This design was run with a modified .lib file in place of the original IHP SG13G2 PDK's. Gate delays, capacitances and power were changed (see the excerpt below), so these are not the results of the original IHP SG13G2. The PDK's .lef, .gds and wire RC files are unchanged.

## src/rtl/dff_feed_fifo.sv

```systemverilog
// Synchronous FIFO that feeds the downstream WIDTH-bit D flip-flop stage.
// It accepts pushes from the driver side and presents one word per accepted
// pop on a registered rd_data. Occupancy and sticky error flags are exposed.
module dff_feed_fifo #(
  parameter int WIDTH = 8,
  parameter int DEPTH = 4
) (
  input  logic                       clk,
  input  logic                       rst,
  input  logic                       wr_en,
  input  logic [WIDTH-1:0]           wr_data,
  input  logic                       rd_en,
  output logic [WIDTH-1:0]           rd_data,
  output logic                       rd_valid,
  output logic                       full,
  output logic                       empty,
  output logic [$clog2(DEPTH):0]     count,
  output logic                       overflow,
  output logic                       underflow,
  input  logic                       clr_err
);

  localparam int AW = $clog2(DEPTH);
  localparam int CW = AW + 1;
  localparam logic [CW-1:0] DEPTH_C = CW'(DEPTH);

  logic [WIDTH-1:0] mem [DEPTH];
  logic [AW-1:0]    wr_ptr;
  logic [AW-1:0]    rd_ptr;
  logic             do_wr;
  logic             do_rd;

  // full and empty are derived only from count, never from pointer compares
  always_comb begin
    full  = (count == DEPTH_C);
    empty = (count == '0);
  end

  // Acceptance uses pre-edge state; a pop frees room for a push at full,
  // but a push on empty cannot be popped in the same cycle (no bypass).
  always_comb begin
    do_rd = rd_en && !empty;
    do_wr = wr_en && (!full || do_rd);
  end

  // Storage array; contents are don't-care after reset, so no reset here
  always_ff @(posedge clk) begin
    if (do_wr) mem[wr_ptr] <= wr_data;
  end

  // Pointers wrap naturally at DEPTH-1 because DEPTH is a power of two
  always_ff @(posedge clk or posedge rst) begin
    if (rst) begin
      wr_ptr <= '0;
      rd_ptr <= '0;
    end else begin
      if (do_wr) wr_ptr <= wr_ptr + AW'(1);
      if (do_rd) rd_ptr <= rd_ptr + AW'(1);
    end
  end

  // Occupancy counter: simultaneous push and pop leaves it unchanged
  always_ff @(posedge clk or posedge rst) begin
    if (rst) begin
      count <= '0;
    end else begin
      case ({do_wr, do_rd})
        2'b10:   count <= count + CW'(1);
        2'b01:   count <= count - CW'(1);
        default: count <= count;
      endcase
    end
  end

  // Registered read port; rd_data holds its value between accepted pops
  always_ff @(posedge clk or posedge rst) begin
    if (rst) begin
      rd_data  <= '0;
      rd_valid <= 1'b0;
    end else begin
      rd_valid <= do_rd;
      if (do_rd) rd_data <= mem[rd_ptr];
    end
  end

  // Sticky error flags; a new error in the clearing cycle takes priority
  always_ff @(posedge clk or posedge rst) begin
    if (rst) begin
      overflow  <= 1'b0;
      underflow <= 1'b0;
    end else begin
      if (wr_en && !do_wr)      overflow <= 1'b1;
      else if (clr_err)         overflow <= 1'b0;
      if (rd_en && !do_rd)      underflow <= 1'b1;
      else if (clr_err)         underflow <= 1'b0;
    end
  end

endmodule

```

## config.mk

```make
export PLATFORM = ihp-sg13g2
export DESIGN_NAME = dff_feed_fifo
export DESIGN_NICKNAME = d
export VERILOG_FILES = /design/src/rtl/dff_feed_fifo.sv
export SDC_FILE = /design/constraint.sdc
export NUM_CORES = 1
export LEC_CHECK = 0
export ABC_AREA = 1
export CAP_MARGIN = 20
export CORE_UTILIZATION = 30
export DETAILED_ROUTE_END_ITERATION = 7
export DONT_BUFFER_PORTS = 1
export LIB_FILES = /design/modified/sg13g2_stdcell_typ_1p20V_25C.lib
export PLACE_DENSITY = 0.56
export SLEW_MARGIN = 20
export SYNTH_ARGS = -nofsm -noshare
export SYNTH_HDL_FRONTEND = slang
export SYNTH_SLANG_ARGS = --single-unit
```

## constraint.sdc

```tcl
create_clock -name clk -period 3.7 [get_ports clk]
set_input_delay 0.185 -clock clk [delete_from_list [all_inputs] [get_ports clk]]
set_output_delay 0.185 -clock clk [all_outputs]
set_load 0.05 [all_outputs]
```

## ihp-sg13g2_excerpts/config.mk

```make
# Excerpt of ihp-sg13g2/config.mk
# The design's config.mk overrides what is set with ?=.
export DONT_USE_CELLS += \
sg13g2_lgcp_1 \
sg13g2_sighold \
sg13g2_slgcp_1 \
sg13g2_dfrbp_2
export IO_PLACER_V ?= Metal2
export IO_PLACER_H ?= Metal3
export CORE_MARGIN ?= 17.5
export PLACE_DENSITY ?= 0.65
export MIN_ROUTING_LAYER    ?= Metal2
export MAX_ROUTING_LAYER    ?= Metal5
```

## ihp-sg13g2_excerpts/tech.lef

```lef
# Excerpt of ihp-sg13g2/lef/sg13g2_tech.lef
LAYER Metal2
  TYPE ROUTING ;
  DIRECTION VERTICAL ;
  PITCH 0.48 ;
  WIDTH 0.20 ;
END Metal2
LAYER Metal3
  TYPE ROUTING ;
  DIRECTION HORIZONTAL ;
  PITCH 0.42 ;
  WIDTH 0.20 ;
END Metal3
LAYER Metal4
  TYPE ROUTING ;
  DIRECTION VERTICAL ;
  PITCH 0.48 ;
  WIDTH 0.20 ;
END Metal4
LAYER Metal5
  TYPE ROUTING ;
  DIRECTION HORIZONTAL ;
  PITCH 0.42 ;
  WIDTH 0.20 ;
END Metal5
# Excerpt of ihp-sg13g2/lef/sg13g2_stdcell.lef
SITE CoreSite
  CLASS CORE ;
  SIZE 0.48 BY 3.78 ;
END CoreSite
```

## ihp-sg13g2_excerpts/setRC.tcl

```tcl
# Excerpt of ihp-sg13g2/setRC.tcl
# kohm/um and pF/um, for estimates until the routed wires are extracted.
set_layer_rc -layer Metal2 -resistance 2.53519E-03 -capacitance 1.69121E-04
set_layer_rc -layer Metal3 -resistance 1.54329E-03 -capacitance 1.82832E-04
set_layer_rc -layer Metal4 -resistance 6.31424E-04 -capacitance 1.66454E-04
set_layer_rc -layer Metal5 -resistance 6.84051E-04 -capacitance 8.57431E-05
set_wire_rc -signal -resistance 2.07259E-03 -capacitance 1.73072E-04
set_wire_rc -clock -resistance 2.48603E-03 -capacitance 1.44812E-04
```

## ihp-sg13g2_excerpts/modified/cells.lib

```liberty
/* modified .lib (not the original values) */
/* An excerpt, not the whole library; the values are the modified ones that the flow read. It holds,
   for a selection of cell families, the type with the most instances after synthesis (run 1). It
   also covers part of the worst setup path after synthesis (run 1). Delay tables are given for some
   arcs of that path, cut to the rows and columns near its slews and loads. Where several tables fit
   an arc's edges, the slowest sets its delay; tables that set no delay on this path are left out.
   The other tables are samples, cut to their first index points. Other cells, attributes and tables
   are omitted. */
/* /design/modified/sg13g2_stdcell_typ_1p20V_25C.lib (modified) */
library (sg13g2_stdcell_typ_1p20V_25C) {
  delay_model : table_lookup;
  capacitive_load_unit (1,pf);
  leakage_power_unit : "1pW";
  time_unit : "1ns";
  voltage_unit : "1V";
  nom_voltage : 1.2;
  power_lut_template (POWER_7x7ds1) {
    variable_1 : input_transition_time;
    variable_2 : total_output_net_capacitance;
  }
  lu_table_template (TIMING_DELAY_7x7ds1) {
    variable_1 : input_net_transition;
    variable_2 : total_output_net_capacitance;
  }
  power_lut_template (passive_POWER_7x1ds1) {
    variable_1 : input_transition_time;
  }
  cell (sg13g2_a21oi_1) {
    area : 9.072;
    cell_leakage_power : 78.9891;
    pin (Y) {
      direction : "output";
      function : "!((A1*A2)+B1)";
      timing () {
        related_pin : "A1";
        timing_sense : negative_unate;
        timing_type : combinational;
        cell_rise (TIMING_DELAY_7x7ds1) {
          index_1 ("0.0186, 0.0966");
          index_2 ("0.001, 0.0234");
          values ( \
            "0.0516012, 0.196573", \
            "0.0799126, 0.232278" \
          );
        }
      }
      internal_power () {
        related_pin : "B1";
        rise_power (POWER_7x7ds1) {
          index_1 ("0.0186, 0.0966");
          index_2 ("0.001, 0.0234");
          values ( \
            "0.00319693, 0.00383479", \
            "0.00311219, 0.00348001" \
          );
        }
      }
    }
    pin (A1) {
      direction : "input";
      capacitance : 0.00310434;
    }
    pin (A2) {
      direction : "input";
      capacitance : 0.00314097;
    }
    pin (B1) {
      direction : "input";
      capacitance : 0.00296464;
    }
  }
  cell (sg13g2_buf_2) {
    area : 9.072;
    cell_leakage_power : 123.451;
    pin (X) {
      direction : "output";
      function : "A";
    }
    pin (A) {
      direction : "input";
      capacitance : 0.00220018;
    }
  }
  cell (sg13g2_buf_4) {
    area : 14.5152;
    pin (X) {
      direction : "output";
      function : "A";
      timing () {
        related_pin : "A";
        timing_sense : positive_unate;
        timing_type : combinational;
        cell_fall (TIMING_DELAY_7x7ds1) {
          index_1 ("0.0186, 0.0966");
          index_2 ("0.001, 0.0936, 0.156");
          values ( \
            "0.0911691, 0.184903, 0.236606", \
            "0.145774, 0.24098, 0.292912" \
          );
        }
      }
    }
    pin (A) {
      direction : "input";
      capacitance : 0.00310981;
    }
  }
  cell (sg13g2_dfrbpq_1) {
    area : 48.9888;
    cell_leakage_power : 311.415;
    pin (Q) {
      direction : "output";
      function : "IQ";
      timing () {
        related_pin : "CLK";
        timing_sense : non_unate;
        timing_type : rising_edge;
        cell_fall (TIMING_DELAY_7x7ds1) {
          index_1 ("0.0186, 0.0966, 0.174");
          index_2 ("0.0648, 0.108");
          values ( \
            "0.553581, 0.729474", \
            "0.62321, 0.798825", \
            "0.669574, 0.845184" \
          );
        }
      }
    }
    pin (CLK) {
      direction : "input";
      capacitance : 0.00321283;
      internal_power () {
        rise_power (passive_POWER_7x1ds1) {
          index_1 ("0.0186, 0.0966, 0.174");
          values ( \
            "0.0121515, 0.0117266, 0.0117556" \
          );
        }
      }
    }
    pin (D) {
      direction : "input";
      capacitance : 0.00164676;
    }
    pin (RESET_B) {
      direction : "input";
      capacitance : 0.00590053;
    }
    ff (IQ,IQN) {
      clear : "RESET_B'";
      clocked_on : "CLK";
      next_state : "D";
    }
  }
  cell (sg13g2_inv_1) {
    area : 5.4432;
    cell_leakage_power : 37.1719;
    pin (Y) {
      direction : "output";
      function : "!(A)";
      timing () {
        related_pin : "A";
        timing_sense : negative_unate;
        timing_type : combinational;
        cell_fall (TIMING_DELAY_7x7ds1) {
          index_1 ("0.0966, 0.174");
          index_2 ("0.001, 0.0234");
          values ( \
            "0.0607168, 0.18031", \
            "0.0771224, 0.232399" \
          );
        }
      }
    }
    pin (A) {
      direction : "input";
      capacitance : 0.00283878;
    }
  }
  cell (sg13g2_nand2_1) {
    area : 7.2576;
    cell_leakage_power : 53.6221;
    pin (Y) {
      direction : "output";
      function : "!(A*B)";
      timing () {
        related_pin : "A";
        timing_sense : negative_unate;
        timing_type : combinational;
        cell_rise (TIMING_DELAY_7x7ds1) {
          index_1 ("0.0186, 0.0966");
          index_2 ("0.001, 0.0234");
          values ( \
            "0.0338498, 0.129422", \
            "0.0651213, 0.192974" \
          );
        }
      }
    }
    pin (A) {
      direction : "input";
      capacitance : 0.0026262;
    }
    pin (B) {
      direction : "input";
      capacitance : 0.00271009;
    }
  }
  cell (sg13g2_nor2_1) {
    area : 7.2576;
    cell_leakage_power : 73.8019;
    pin (Y) {
      direction : "output";
      function : "!(A+B)";
      timing () {
        related_pin : "B";
        timing_sense : negative_unate;
        timing_type : combinational;
        cell_fall (TIMING_DELAY_7x7ds1) {
          index_1 ("0.3294, 0.6408");
          index_2 ("0.001, 0.0234, 0.039");
          values ( \
            "0.0681805, 0.203503, 0.259683", \
            "0.0864505, 0.277977, 0.354495" \
          );
        }
      }
      internal_power () {
        related_pin : "B";
        rise_power (POWER_7x7ds1) {
          index_1 ("0.0186, 0.0966, 0.174");
          index_2 ("0.001, 0.0234");
          values ( \
            "0.00197527, 0.00234472", \
            "0.0019015, 0.00212074", \
            "0.00203776, 0.00210118" \
          );
        }
      }
    }
    pin (A) {
      direction : "input";
      capacitance : 0.00297987;
    }
    pin (B) {
      direction : "input";
      capacitance : 0.00286068;
    }
  }
  cell (sg13g2_nor3_2) {
    area : 16.3296;
    pin (Y) {
      direction : "output";
      function : "!(A+B+C)";
      timing () {
        related_pin : "B";
        timing_sense : negative_unate;
        timing_type : combinational;
        cell_rise (TIMING_DELAY_7x7ds1) {
          index_1 ("0.174, 0.3294, 0.6408");
          index_2 ("0.0468, 0.078");
          values ( \
            "0.321428, 0.458103", \
            "0.370929, 0.510948", \
            "0.454485, 0.608791" \
          );
        }
      }
    }
    pin (A) {
      direction : "input";
      capacitance : 0.0056445;
    }
    pin (B) {
      direction : "input";
      capacitance : 0.00563676;
    }
    pin (C) {
      direction : "input";
      capacitance : 0.00546041;
    }
  }
  cell (sg13g2_o21ai_1) {
    area : 9.072;
    cell_leakage_power : 91.1808;
    pin (Y) {
      direction : "output";
      function : "!((A1+A2)*B1)";
      timing () {
        related_pin : "A1";
        timing_sense : negative_unate;
        timing_type : combinational;
        cell_rise (TIMING_DELAY_7x7ds1) {
          index_1 ("0.0186, 0.0966");
          index_2 ("0.001, 0.0234");
          values ( \
            "0.0728572, 0.243753", \
            "0.10393, 0.279075" \
          );
        }
      }
    }
    pin (A1) {
      direction : "input";
      capacitance : 0.00387728;
    }
    pin (A2) {
      direction : "input";
      capacitance : 0.00384169;
    }
    pin (B1) {
      direction : "input";
      capacitance : 0.00369107;
    }
  }
  cell (sg13g2_tiehi) {
    area : 7.2576;
    cell_leakage_power : 41.2269;
    pin (L_HI) {
      direction : "output";
      function : "1";
    }
  }
  cell (sg13g2_xnor2_1) {
    area : 14.5152;
    cell_leakage_power : 101.279;
    pin (Y) {
      direction : "output";
      function : "!(A^B)";
    }
    pin (A) {
      direction : "input";
      capacitance : 0.00455365;
    }
    pin (B) {
      direction : "input";
      capacitance : 0.00412153;
    }
  }
  cell (sg13g2_xor2_1) {
    area : 14.5152;
    pin (X) {
      direction : "output";
      function : "(A^B)";
      timing () {
        related_pin : "B";
        timing_sense : positive_unate;
        timing_type : combinational;
        when : "!A";
        cell_rise (TIMING_DELAY_7x7ds1) {
          index_1 ("0.0186, 0.0966, 0.174");
          index_2 ("0.001, 0.0234");
          values ( \
            "0.131751, 0.357891", \
            "0.18687, 0.416831", \
            "0.224344, 0.454439" \
          );
        }
      }
    }
    pin (A) {
      direction : "input";
      capacitance : 0.00465367;
    }
    pin (B) {
      direction : "input";
      capacitance : 0.00415984;
    }
  }
}
```

# results with the modified .lib
* After elaboration in Yosys (flattened, before gate mapping)
Memory sizes are Yosys's and may differ from the RTL's. A register that Yosys moved wholly into a read port is not among the register bits.
Index checks and enable logic that the tools add are counted.
** Storage, ports and cells
- Bits in registers :: 10
- Memory bits (writable) :: 32
- Bits of input ports :: 13
- Logic and storage cells :: 33
- Memories :: 1
** Memory list
- mem :: words 4, width 8, read ports 1, clocked after memory_dff 1, wr ports 1, line 27 : logic [WIDTH-1:0] mem [DEPTH];
** Operators by class
- $add $sub $neg :: 4
- Eq/ne operators :: 3
- Multiplexer cells :: 6
- Reductions and logical operators :: 13
** Operator list (number)
- one-hot mux 3 bit (2 select lines) :: 1
- nonzero test 2 bit :: 3
- 2-to-1 mux 1 bit :: 5
- adder 2 x 1 -> 2 bit (second input constant) :: 2
- logical AND 1 bit :: 4
- logical NOT 1 bit :: 4
- adder 3 x 1 -> 3 bit (second input constant) :: 1
- equality test 3 bit (second input constant) :: 1
- logical NOT 3 bit :: 1
- subtractor 3 x 1 -> 3 bit (second input constant) :: 1
- equality test 2 x 1 -> 1 bit (second input constant) :: 1
- equality test 2 bit (second input constant) :: 1
- logical OR 1 bit :: 1

* Depth between registers and ports, before layout
Gate-level depths: netlist (run 1).
- Word-level depth :: 8
- Depth in mapped cells :: 8

* Worst setup path before layout (run 1)
Ideal clock, no wire load.
- Kind :: reg-to-reg
- Start :: reg count[0]
- End :: reg rd_ptr[1]
- Setup time :: 0.231 ns
- Arrival time :: 1.581 ns
- Slack :: 1.888 ns
- Cell stages (with the launch flop) :: 7
- Buffers on the path :: 1
- Period minus slack after synthesis :: 1.812 ns
- Path through :: dfrbpq_1 nor3_2 nor2_1 buf_4 nand2_1 xor2_1 inv_1
** Between the ends
- Word-level cells in the longest chain between the ends :: 3
** RTL lines
- start: declaration :: line 17 : output logic [$clog2(DEPTH):0] count,
- start signal: assignment :: line 68 : 2'b10: count <= count + CW'(1);
- start signal: assignment :: line 69 : 2'b01: count <= count - CW'(1);
- start signal: assignment :: line 70 : default: count <= count;
- logical NOT 3 bit :: line 36 : empty = (count == '0);
- net empty :: line 16 : output logic empty,
- logical NOT 1 bit :: line 42 : do_rd = rd_en && !empty;
- logical AND 1 bit :: line 42
- end signal: assignment :: line 58 : if (do_rd) rd_ptr <= rd_ptr + AW'(1);
- end: declaration :: line 29 : logic [AW-1:0] rd_ptr;
The timed path passes the listed nets, and every way through them passes these cells.
A chain may end at the register's enable or synchronous reset.

* Worst setup path in the final report (run 1)
- Start :: reg count[0]
- End :: reg rd_data[1] (read register of mem)
** Between the ends
- Word-level cells in the longest chain between the ends :: 3
** RTL lines
- logical NOT 3 bit :: line 36
- net empty :: line 16
- logical NOT 1 bit :: line 42
- logical AND 1 bit :: line 42
- end: declaration :: line 13 : output logic [WIDTH-1:0] rd_data,
The timed path passes the listed nets, and every way through them passes these cells.

* Cells and area after synthesis (run 1), for the excerpt's cell types
** Cells by type
- nor2_1 :: number 74, area of all instances 537.1 um2
- dfrbpq_1 :: number 50, area of all instances 2449.4 um2
- a21oi_1 :: number 39, area of all instances 353.8 um2
- inv_1 :: number 30, area of all instances 163.3 um2
- nand2_1 :: number 12, area of all instances 87.1 um2
- o21ai_1 :: number 9, area of all instances 81.6 um2
- buf_2 :: number 5, area of all instances 45.4 um2
- xnor2_1 :: number 2, area of all instances 29.0 um2
- nor3_2 :: number 1, area of all instances 16.3 um2
- buf_4 :: number 1, area of all instances 14.5 um2
- xor2_1 :: number 1, area of all instances 14.5 um2
- tiehi :: number 1, area of all instances 7.3 um2
- types not in the excerpt (12) :: number 46, area of all instances 515.3 um2
- total :: number 271, area of all instances 4314.6 um2

* Worst setup path after synthesis (run 1), arc by arc
Ideal clock, no wire load.
** Start of the path
- Kind :: reg-to-reg
- Clock arrival at the launching flip-flop :: 0.0000 ns
** Arcs
- dfrbpq_1 :: pins CLK->Q, transitions rise->fall, input slew 0.0000 ns, output load 0.0692 pF, arc delay 0.5547 ns
- nor3_2 :: pins B->Y, transitions fall->rise, input slew 0.3957 ns, output load 0.0585 pF, arc delay 0.4424 ns
- nor2_1 :: pins B->Y, transitions rise->fall, input slew 0.4248 ns, output load 0.0060 pF, arc delay 0.1075 ns
- buf_4 :: pins A->X, transitions fall->fall, input slew 0.0874 ns, output load 0.0284 pF, arc delay 0.1674 ns
- nand2_1 :: pins A->Y, transitions fall->rise, input slew 0.0558 ns, output load 0.0042 pF, arc delay 0.0648 ns
- xor2_1 :: pins B->X, transitions rise->rise, input slew 0.0588 ns, output load 0.0029 pF, arc delay 0.1794 ns
- inv_1 :: pins A->Y, transitions rise->fall, input slew 0.1002 ns, output load 0.0017 pF, arc delay 0.0650 ns
** At the end point
- Arrival time :: 1.5812 ns
- Data required time :: 3.4688 ns
- Slack :: 1.8875 ns

# results with the modified .lib
==> results of run 1 <==
[critical path, cell delays in order, from the launching register on]
cell	delay (ns)
dfrbpq_1	0.73
nor3_2	0.32
nor2_1	0.30
buf_1	0.33
buf_1	0.27
nor2_1	0.06
a21oi_1	0.08
[per-stage QoR]
step,setup WS (ns),cells
after floorplan,1.89,302
after global placement,1.49,310
after detailed placement,1.41,310
after CTS,1.37,336
after global routing,1.14,336
final,1.37,336
[logic make-up (layout without fill, tap and decap cells)]
family          Yosys count  count (layout)  synth area share [%]
flops                    50              50                  56.8
xor+xnor                  3               3                  1.01
other cells               1              32                 0.168
compound gates           51              51                  11.0
simple gates            123             123                  23.5
buf+inv                  43              77                  7.49
[power groups by stage]
stage	Sequential, uW	Combinational [uW]	Clock (uW)
final	1360	517	347
after global routing	1380	596	379
after CTS	1370	522	358
after detailed placement	1380	504	0
after global placement	1380	498	0
after floorplan	1350	424	0
[repair_timing]
| item | in CTS | in global routing |
|---|---|---|
| setup buffers | 0 | 0 |
| endpoints found under the hold margin | 31 | 0 |
| hold buffers | 11 | 0 |
[flip-flops by register name, summed over array words and instances, names as in the netlist]
signal,count
mem,32
rd_data,8
count,3
rd_ptr,2
wr_ptr,2
overflow,1
rd_valid,1
underflow,1
[placed cells by master (no fill, tap or decap), types with 3 or more instances in the layout]
master	netlist	final
nor2_1	74	74
dfrbpq_1	50	50
a21oi_1	39	39
tiehi	1	32
inv_1	30	30
nor3_1	20	20
buf_1	2	19
buf_4	1	15
nand2_1	12	12
dlygate4sd3_1	0	11
o21ai_1	9	9
nor2_2	5	5
nand2_2	3	3
nor2b_1	3	3
[worst min path at each step]
stage | startpoint | end | slack, ns | cells after the start
floorplan | clr_err | underflow | 0.31 | 1
global placement | clr_err | underflow | 0.32 | 1
detailed placement | clr_err | underflow | 0.32 | 1
CTS | clr_err | overflow | 0.04 | 3
global route | clr_err | overflow | 0.007 | 3
finish | clr_err | overflow | 0.06 | 3
[layer usage]
layer,part of all wire (%),routed length (um),up-vias
Metal1,-,-,997
Metal5,0.38,27,-
Metal4,0.87,62,4
Metal2,48,3380,790
Metal3,51,3620,25
[area by class of cell]
class | instances | area [um2] | share of cell area [%]
Clock buffer | 15 | 218 | 4.42
Sequential cell | 50 | 2450 | 49.7
Multi-Input combinational cell | 177 | 1530 | 31.1
Timing Repair Buffer | 30 | 318 | 6.44
Tie cell | 32 | 232 | 4.71
Inverter | 32 | 178 | 3.61
==> summary.txt, run 1 <==
STA
  • Final Setup Violations: 0
  • Tightest slew margin relative to the limit: roughly 77%
  • Count of final hold-check violations: 0
  • Achievable Freq: 0.430 GHz
  • Setup repair after global routing missed its margin: no
  • Final critical-path share of the clock period: 62.8%
  • Number of slew-limit violations in the final report: 0
  • Clock Skew: 0.0123 ns
  • Slew of the pin with the lowest slew margin: 0.589 ns
  • Final total negative setup slack: 0 ns
  • Fin crit period: 2.33 ns
  • Worst hold slack: about 0.055 ns
  • Max-fanout violation count: 0

Global routing
  • Layer with the highest usage: Metal2
  • Metal2 usage: 9.93%
  • Via count of the first global-routing pass: ~2,000
  • Global-route wire length before repair: 11,600 um
  • Fraction of Metal3 tracks used by global routing: ~7.7%
  • Largest net degree at the start of global routing: 9
  • Initial antenna violation count: 0
  • Remaining global-route overflow: 0
  • Grt Metal4 use: 0%
  • Tot GR Track Use: ~4.4%

Final layout
  • Finished Cell Area: 0.00493 mm2
  • Antenna diode instance count: 0
  • Final standard cell utilization of the core: 35.2%
  • Total number of nets in the final design: around 350
  • Synth-to-Final Area Change: 14.3%
  • Share of layout cells above drive strength 1: 9.52%
  • Count of fill cells added during filler insertion: 933

CTS
  • Bufs on Longest Clock Path: 2
  • Post-cts repair resize count: 0
  • CTS H-tree depth: 3
  • Clock Latency Late Sink: approximately 0.37 ns
  • Total clock buffers created by CTS: 9
  • Clock tree from TritonCTS: built
  • Clock edge transition at the registers on the reported setup and hold paths: approximately 0.070 ns
  • Library cell used as clock root buffer: buf_4
  • Total clock sinks: 50

Logic synthesis
  • Share of Yosys cell area claimed by the top area cell type: 56.8%
  • Most numerous cell types in the synthesized netlist: nor2_1 (74), dfrbpq_1 (50), a21oi_1 (39)
  • Synth Cell Area: 0.00431 mm2
  • Yosys cell types: 24
  • Most numerous cell in the Yosys netlist: nor2_1
  • Synthesized flop and latch total: 50
  • Synth Warn #: 1
  • Most used flip-flop cell after synthesis: dfrbpq_1
  • Part of the Yosys area used for sequential elements: 56.8%
  • Gate Count Post-Synth: around 270
  • Synth Area per Inst: 15.9 um2
  • Main area contributors after synthesis: dfrbpq_1 (57%), nor2_1 (12%), a21oi_1 (8.2%)
  • Leading area contributor after synthesis: dfrbpq_1

Floorplan
  • # Taps: 0
  • Standard-cell row count: 31
  • Number of top-level pins: 29
  • Chip Width: 155 um
  • Core Footprint: 0.0140 mm2
  • Die Y-Extent: 155 um
  • DIE AREA: 0.0240 mm2
  • Starting density of the core: 30.8%

Routing
  • DRC violation count after routing: 0
  • WL final: 7100 um
  • Detailed Route Iter0 Violations: 80
  • Antenna viol nets, final: 0
  • Avg Vias per Cell: between 5 and 6
  • Average wire per cell in the routed design: roughly 21 um
  • Total iterations of the first detailed-routing run: 4
  • Routed vias: roughly 1,800

Critical path
  • Capturing element of the worst setup path: rd_data[1]
  • Startpoint of the lowest-slack register-to-register path: count[0]
  • Data required time of the worst path: approximately 3.8 ns
  • CP Launch Type: register
  • Worst-path fanout max: 8
  • Worst Setup End Kind: register
  • Source of the critical timing path: count[0]
  • Worst setup path category: reg -> reg
  • Number of cells traversed by the worst register-to-register path: 6
  • R2r setup slk: 1.37 ns
  • Reg2Reg Capture Point: rd_data[1]
  • Signal arrival time at the worst endpoint: 2.47 ns

Place
  • Routability Congestion: between 0.4 and 0.5
  • Placed cell area: about 0.0045 mm2
  • DP Wirelength: around 5500 um
  • Number of input and output port buffers inserted: 0

Power
  • Leakage component of the power: just over 0.4 uW
  • Total power: 2220 uW
  • Switching Share: 28.2%
  • Worst vdd ir: 3.32 mV
  • Internal cell power: approximately 1600 uW
  • Pwr per Cell Area: 451 mW/mm2
  • Switching Power: 628 uW
  • Fraction of power consumed by combinational cells: 23.3%
  • Flop pwr share: 61.1%
  • Portion of total power attributed to the clock network: 15.6%

Flow run
  • Maxcap violations: 0

Status
  • Run status: finished clean

Hold path
  • Type of the most critical hold path: in -> reg
(Power assumes the default switching activity.)
==> inputs of run 2 (changes only) <==
--- a/config.mk
+++ b/config.mk
@@ -11,7 +11,7 @@
 export DETAILED_ROUTE_END_ITERATION = 7
 export DONT_BUFFER_PORTS = 1
 export LIB_FILES = /design/modified/sg13g2_stdcell_typ_1p20V_25C.lib
-export PLACE_DENSITY = 0.56
+export PLACE_DENSITY = 0.57
 export SLEW_MARGIN = 20
 export SYNTH_ARGS = -nofsm -noshare
 export SYNTH_HDL_FRONTEND = slang
==> constraint.sdc (replaced) <==
create_clock -name clk -period 2 [get_ports clk]
set_input_delay 0.1 -clock clk [delete_from_list [all_inputs] [get_ports clk]]
set_output_delay 0.1 -clock clk [all_outputs]
set_load 0.05 [all_outputs]
# results with the modified .lib
==> run 2 against run 1 <==
Cell count grew 1.8%; global-route usage is essentially flat; hold slack lost 0.018 ns; wire length shrank 0.13%; largest cell class unchanged; highest routed layer is now Metal4.
==> summary.txt, run 2 (synthesis gave the netlist of run 1 again) <==
Status
  • Run status: finished clean

Power
  • Pwr per Cell Area: 828 mW/mm2 (+83%)
  • Worst vdd ir: 9.16 mV (+180%)
  • Leakage component of the power: 0.409 uW (-0.41%)

STA
  • Number of slew-limit violations in the final report: 0 (unchanged)
  • Tightest slew margin relative to the limit: 80.6% (+4.1 points)
  • Count of final hold-check violations: 0 (unchanged)
  • Fin crit period: 1.65 ns (-0.674 ns)
  • Slew of the pin with the lowest slew margin: 0.486 ns (-0.103 ns)
  • Max-fanout violation count: 0 (unchanged)
  • Final total negative setup slack: 0 ns (unchanged)
  • Final critical-path share of the clock period: 82.6% (+20 points)
  • Setup repair after global routing missed its margin: no
  • Final Setup Violations: 0 (unchanged)
  • Achievable Freq: 0.606 GHz (+41%)
  • Clock Skew: 0.00578 ns (-0.00657 ns)

Global routing
  • Remaining global-route overflow: 0 (unchanged)
  • Initial antenna violation count: 0 (unchanged)
  • Via count of the first global-routing pass: 1,939 (-0.41%)
  • Tot GR Track Use: 4.31% (-0.046 points)
  • Metal2 usage: 9.83% (-0.095 points)
  • Grt Metal4 use: 0% (unchanged)
  • Fraction of Metal3 tracks used by global routing: 7.63% (-0.088 points)
  • Global-route wire length before repair: 11,600 um (about the same)
  • Layer with the highest usage: Metal2
  • Largest net degree at the start of global routing: 9 (unchanged)

Critical path
  • Signal arrival time at the worst endpoint: 1.75 ns (-0.72 ns)
  • Cell with the biggest individual delay on the critical path: dfrbpq_1
  • Ordered cell list for the critical path: nor3_2 -> nor2_1 -> buf_1 -> xnor2_1
  • CP Launch Type: register
  • Data required time of the worst path: 2.09 ns (-1.75 ns)
  • Worst-path fanout max: 8 (unchanged)
  • Worst setup path category: reg -> reg
  • Worst Setup End Kind: register
  • Largest incremental delay on the critical path: 0.46 ns (-0.27 ns)

Floorplan
  • Standard-cell row count: 31 (unchanged)
  • DIE AREA: 0.0240 mm2 (unchanged)
  • Starting density of the core: 30.8% (unchanged)
  • Die Y-Extent: 155 um (unchanged)
  • Chip Width: 155 um (unchanged)
  • # Taps: 0 (unchanged)
  • Number of top-level pins: 29 (unchanged)
  • Core Footprint: 0.0140 mm2 (unchanged)

Flow run
  • Maxcap violations: 0 (unchanged)

Routing
  • Average wire per cell in the routed design: 20.7 um (-1.9%)
  • Routed vias: 1,819 (+0.17%)
  • Antenna viol nets, final: 0 (unchanged)
  • Avg Vias per Cell: 5.32 (-1.6%)
  • WL final: 7090 um (-0.13%)
  • DRC violation count after routing: 0 (unchanged)
  • Total iterations of the first detailed-routing run: 4 (unchanged)
  • Detailed Route Iter0 Violations: 60 (-25%)

Final layout
  • Flip-flop count of the largest register after layout: 32 (unchanged)
  • Most common library cell in the layout ignoring fill and taps: nor2_1
  • Count of fill cells added during filler insertion: 936 (+0.32%)
  • Reg with most FFs: mem
  • Share of layout cells above drive strength 1: 9.94% (+0.42 points)
  • Area of the multi-input gates: 0.00153 mm2 (unchanged)
  • Most frequent cells in the layout: nor2_1 (74), dfrbpq_1 (50), a21oi_1 (39)
  • Synth-to-Final Area Change: 15.3%
  • Footprint of the flip-flops and latches: 0.00245 mm2 (unchanged)
  • Total number of nets in the final design: 351 (+1.7%)
  • Biggest registers after layout: mem: 32 flops, rd_data: 8 flops, count: 3 flops
  • Antenna diode instance count: 0 (unchanged)
  • Non-filler cells in the finished layout: 342 (+1.8%)

CTS
  • CTS H-tree depth: 3 (unchanged)
  • Buffers inserted during post-CTS setup optimization: 0 (unchanged)
  • Library cell used as clock root buffer: buf_4
  • Bufs on Longest Clock Path: 2 (unchanged)
  • Clock tree from TritonCTS: built
  • Total clock sinks: 50 (unchanged)
  • Total clock buffers created by CTS: 9 (unchanged)
  • Clock edge transition at the registers on the reported setup and hold paths: 0.08 ns (about the same)
  • Clock Latency Late Sink: 0.36 ns (about the same)

Place
  • Number of input and output port buffers inserted: 0 (unchanged)
  • DP Wirelength: 5710 um (+4.4%)
  • Number of cells in the design after placement: 316 (+1.9%)
  • Routability Congestion: 0.452 (about the same)

Hold path
  • Type of the most critical hold path: in -> reg
==> run 2: worst max-delay path, delay by kind of cell (launching register included) <==
family,cells,cell delay (ns)
flops,1,0.46
buf+inv,1,0.34
simple gates,2,0.34
xor+xnor,1,0.24
==> run 2: final cells by class <==
type	count	share of cell area, %
clock buffers	15	4.37
inverters	32	3.57
multi-input cells	177	30.8
flip-flops and latches	50	49.2
tie cells	32	4.67
repair buffers	36	7.33
==> run 2: worst paths after layout <==
check | startpoint | to | slack (ns) | cells past startpoint
worst max-delay path | count[0] | rd_ptr[0] | 0.35 | 4
worst min-delay path | wr_en | count[1] | 0.04 | 4
worst max register to register | count[0] | rd_ptr[0] | 0.35 | 4
worst min register to register | mem[3][3] | mem[3][3] | 0.51 | 2
max in group asynchronous | rst | wr_ptr[1] | 1.22 | 2
min in group asynchronous | rst | rd_data[2] | 0.30 | 1
==> run 2: what timing repair did <==
action | CTS | global route
resized for setup | 0 | 0
hold buffers | 11 | 0
hold endpoints to repair | 34 | 0
==> run 2: metrics by stage <==
stage	total power (uW)	cell area (um2)	setup slack, ns	utilization (%)	hold slack [ns]
floorplan	3270	4540	0.188	-	0.223
global placement	3490	4580	0.429	32.7	0.236
detailed placement	3510	4580	0.375	32.7	0.236
CTS	4160	4980	0.352	35.5	0.0202
global route	4380	4980	0.223	35.5	0.0120
finish	4120	4980	0.349	35.5	0.0371
==> run 2: power breakdown <==
part	total, uW	internal (uW)	switching [uW]
Sequential	2490	2150	341
Combinational	989	421	568
Clock	643	402	240
Total	4120	2970	1150
==> run 2: metal layers <==
| layer | wire (um) | vias up | part of all wire [%] |
|---|---|---|---|
| Metal2 | 3370 | 794 | 48 |
| Metal1 | - | 1017 | - |
| Metal3 | 3680 | 8 | 52 |
| Metal4 | 38 | 0 | 0.54 |
| Metal5 | 0 | - | 0 |
==> inputs of run 3 (changes only) <==
--- a/config.mk
+++ b/config.mk
@@ -11,7 +11,7 @@
 export DETAILED_ROUTE_END_ITERATION = 7
 export DONT_BUFFER_PORTS = 1
 export LIB_FILES = /design/modified/sg13g2_stdcell_typ_1p20V_25C.lib
-export PLACE_DENSITY = 0.57
+export PLACE_DENSITY = 0.56
 export SLEW_MARGIN = 20
 export SYNTH_ARGS = -nofsm -noshare
 export SYNTH_HDL_FRONTEND = slang
==> constraint.sdc (replaced) <==
create_clock -name clk -period 1.66 [get_ports clk]
set_input_delay 0.083 -clock clk [delete_from_list [all_inputs] [get_ports clk]]
set_output_delay 0.083 -clock clk [all_outputs]
set_load 0.05 [all_outputs]
# results with the modified .lib
==> run 3 against run 2 <==
Critical endpoint is now mem[3][1]; wire length is 4.4% higher; via count rose by 0.66%; flip-flop and latch count unchanged; maximum frequency rose by 9.8%; global-route usage is 0.19 points higher.
==> summary.txt, run 3 (synthesis gave the netlist of run 1 again) <==
Final layout
  • Share of layout cells above drive strength 1: 12.5% (+2.5 points)
  • Total number of nets in the final design: 362 (+3.1%)
  • Biggest registers after layout: mem: 32 flops, rd_data: 8 flops, count: 3 flops
  • Count of fill cells added during filler insertion: 927 (-0.96%)
  • Reg with most FFs: mem
  • Synth-to-Final Area Change: 17.7%
  • Most frequent cells in the layout: nor2_1 (74), dfrbpq_1 (46), a21oi_1 (39)
  • Antenna diode instance count: 0 (unchanged)
  • Flip-flop count of the largest register after layout: 32 (unchanged)
  • Finished Cell Area: 0.00508 mm2 (+2.1%)
  • Most common library cell in the layout ignoring fill and taps: nor2_1
  • Final standard cell utilization of the core: 36.3% (+0.74 points)

Routing
  • DRC violation count after routing: 0 (unchanged)
  • Avg Vias per Cell: 5.19 (-2.5%)
  • Total iterations of the first detailed-routing run: 4 (unchanged)
  • WL final: 7400 um (+4.4%)
  • Average wire per cell in the routed design: 21.0 um (+1.1%)
  • Routed vias: 1,831 (+0.66%)
  • Antenna viol nets, final: 0 (unchanged)
  • Detailed Route Iter0 Violations: 58 (-3.3%)

CTS
  • Total clock sinks: 50 (unchanged)
  • Clock edge transition at the registers on the reported setup and hold paths: 0.07 ns (about the same)
  • Library cell used as clock root buffer: buf_4
  • Clock tree from TritonCTS: built
  • CTS H-tree depth: 3 (unchanged)
  • Bufs on Longest Clock Path: 2 (unchanged)
  • Total clock buffers created by CTS: 9 (unchanged)
  • Clock Latency Late Sink: 0.37 ns (about the same)

Floorplan
  • Chip Width: 155 um (unchanged)
  • Standard-cell row count: 31 (unchanged)
  • # Taps: 0 (unchanged)
  • Core Footprint: 0.0140 mm2 (unchanged)
  • DIE AREA: 0.0240 mm2 (unchanged)
  • Number of top-level pins: 29 (unchanged)
  • Die Y-Extent: 155 um (unchanged)
  • Starting density of the core: 30.8% (unchanged)

Place
  • DP Wirelength: 5870 um (+2.7%)
  • Routability Congestion: 0.458 (+1.3%)
  • Number of input and output port buffers inserted: 0 (unchanged)
  • Placed cell area: 0.00465 mm2 (+1.6%)

STA
  • Number of slew-limit violations in the final report: 0 (unchanged)
  • Setup repair after global routing missed its margin: no
  • Final critical-path share of the clock period: 90.6% (+8.0 points)
  • Count of final hold-check violations: 0 (unchanged)
  • Achievable Freq: 0.665 GHz (+9.8%)
  • Tightest slew margin relative to the limit: 84.1% (+3.5 points)
  • Slew of the pin with the lowest slew margin: 0.399 ns (-0.0872 ns)
  • Fin crit period: 1.50 ns (-0.147 ns)
  • Max-fanout violation count: 0 (unchanged)
  • Final Setup Violations: 0 (unchanged)
  • Clock Skew: 0.0108 ns (+0.00501 ns)
  • Worst hold slack: 0.0283 ns (-0.00876 ns)

Critical path
  • Largest incremental delay on the critical path: 0.41 ns (-0.05 ns)
  • CP Launch Type: register
  • Worst Setup End Kind: register
  • Worst setup path category: reg -> reg
  • Cell with the biggest individual delay on the critical path: dfrbpq_2
  • Signal arrival time at the worst endpoint: 1.65 ns (-0.10 ns)
  • Data required time of the worst path: 1.81 ns (-0.28 ns)
  • Worst-path fanout max: 6 (-2)
  • Ordered cell list for the critical path: nor2_2 -> nand2_2 -> nor2b_2 -> nor2_2 -> nand2_2 -> buf_1 -> nor3_1 -> nor2_1

Power
  • Internal cell power: 3650 uW (+23%)
  • Flop pwr share: 55.2% (-5.2 points)
  • Pwr per Cell Area: 1000 mW/mm2 (+21%)
  • Portion of total power attributed to the clock network: 15.3% (-0.3 points)
  • Switching Power: 1430 uW (+24%)
  • Fraction of power consumed by combinational cells: 29.5% (+5.5 points)
  • Leakage component of the power: 0.406 uW (-0.83%)
  • Switching Share: 28.1% (+0.21 points)
  • Worst vdd ir: 7.68 mV (-16%)

Global routing
  • Global-route wire length before repair: 12,200 um (+4.6%)
  • Largest net degree at the start of global routing: 9 (unchanged)
  • Initial antenna violation count: 0 (unchanged)
  • Via count of the first global-routing pass: 1,981 (+2.2%)
  • Tot GR Track Use: 4.50% (+0.19 points)
  • Remaining global-route overflow: 0 (unchanged)

Flow run
  • Maxcap violations: 0 (unchanged)

Hold path
  • Type of the most critical hold path: in -> reg

Status
  • Run status: finished clean
## run 3: area by class of cell
| type | instances | area [um2] | share of cell area, % |
|---|---|---|---|
| sequential | 50 | 2460 | 48.4 |
| multi-input combinational | 177 | 1530 | 30.2 |
| timing repair buffer | 47 | 461 | 9.07 |
| tie | 32 | 232 | 4.57 |
| clock buffer | 15 | 218 | 4.29 |
| inverter | 32 | 178 | 3.50 |
## run 3: worst max-delay path, delay by kind of cell (launching register included)
kind | cells | cell delay [ns]
AND/OR/NAND/NOR | 7 | 0.70
flip-flops | 1 | 0.41
buffers and inverters | 1 | 0.19
## run 3: what timing repair did
action / in CTS / in global routing
setup buffers: 0 / 2
pin swaps: 0 / 1
endpoints found under the hold margin: 35 / 0
resized for setup: 2 / 4
hold buffers: 11 / 0
endpoints found under the setup margin: 3 / 11
## run 3: metrics by stage
| stage | setup TNS (ns) | setup WS, ns | power [uW] | instances |
|---|---|---|---|---|
| after detailed placement | -0.0408 | -0.0401 | 4300 | 325 |
| after global routing | 0 | 0.0141 | 5380 | 353 |
| after floorplan | 0 | 0.0207 | 3950 | 302 |
| after CTS | 0 | 0.0548 | 5100 | 351 |
| final | 0 | 0.156 | 5080 | 353 |
| after global placement | 0 | 0.0131 | 4270 | 325 |
## run 3: path summary, 6_finish.rpt
path                       startpoint    endpoint  slack (ns)  cells after the start
min in group asynchronous         rst  rd_data[3]        0.31                      1
setup / recovery             count[0]   mem[3][1]        0.16                      8
hold / removal                  wr_en    count[1]        0.03                      4
setup reg to reg             count[0]   mem[3][1]        0.16                      8
hold reg to reg            rd_data[7]  rd_data[7]        0.51                      2
max in group asynchronous         rst    rd_valid        0.95                      2
## run 3: routing by layer
| metal | wire length (um) | part of all wire (%) | vias to the layer above | global-route usage [%] |
|---|---|---|---|---|
| Metal1 | - | - | 1037 | - |
| Metal2 | 3660 | 49 | 788 | 9.89 |
| Metal3 | 3710 | 50 | 6 | 8.25 |
| Metal4 | 31 | 0.42 | 0 | 0 |
| Metal5 | 0 | 0 | - | 0 |
## run 3: power groups by stage
| stage | sequential (uW) | combinational [uW] | clock [uW] |
|---|---|---|---|
| global placement | 2840 | 1430 | 0 |
| floorplan | 3010 | 943 | 0 |
| global route | 2850 | 1680 | 844 |
| CTS | 2810 | 1490 | 793 |
| finish | 2810 | 1500 | 775 |
| detailed placement | 2850 | 1450 | 0 |
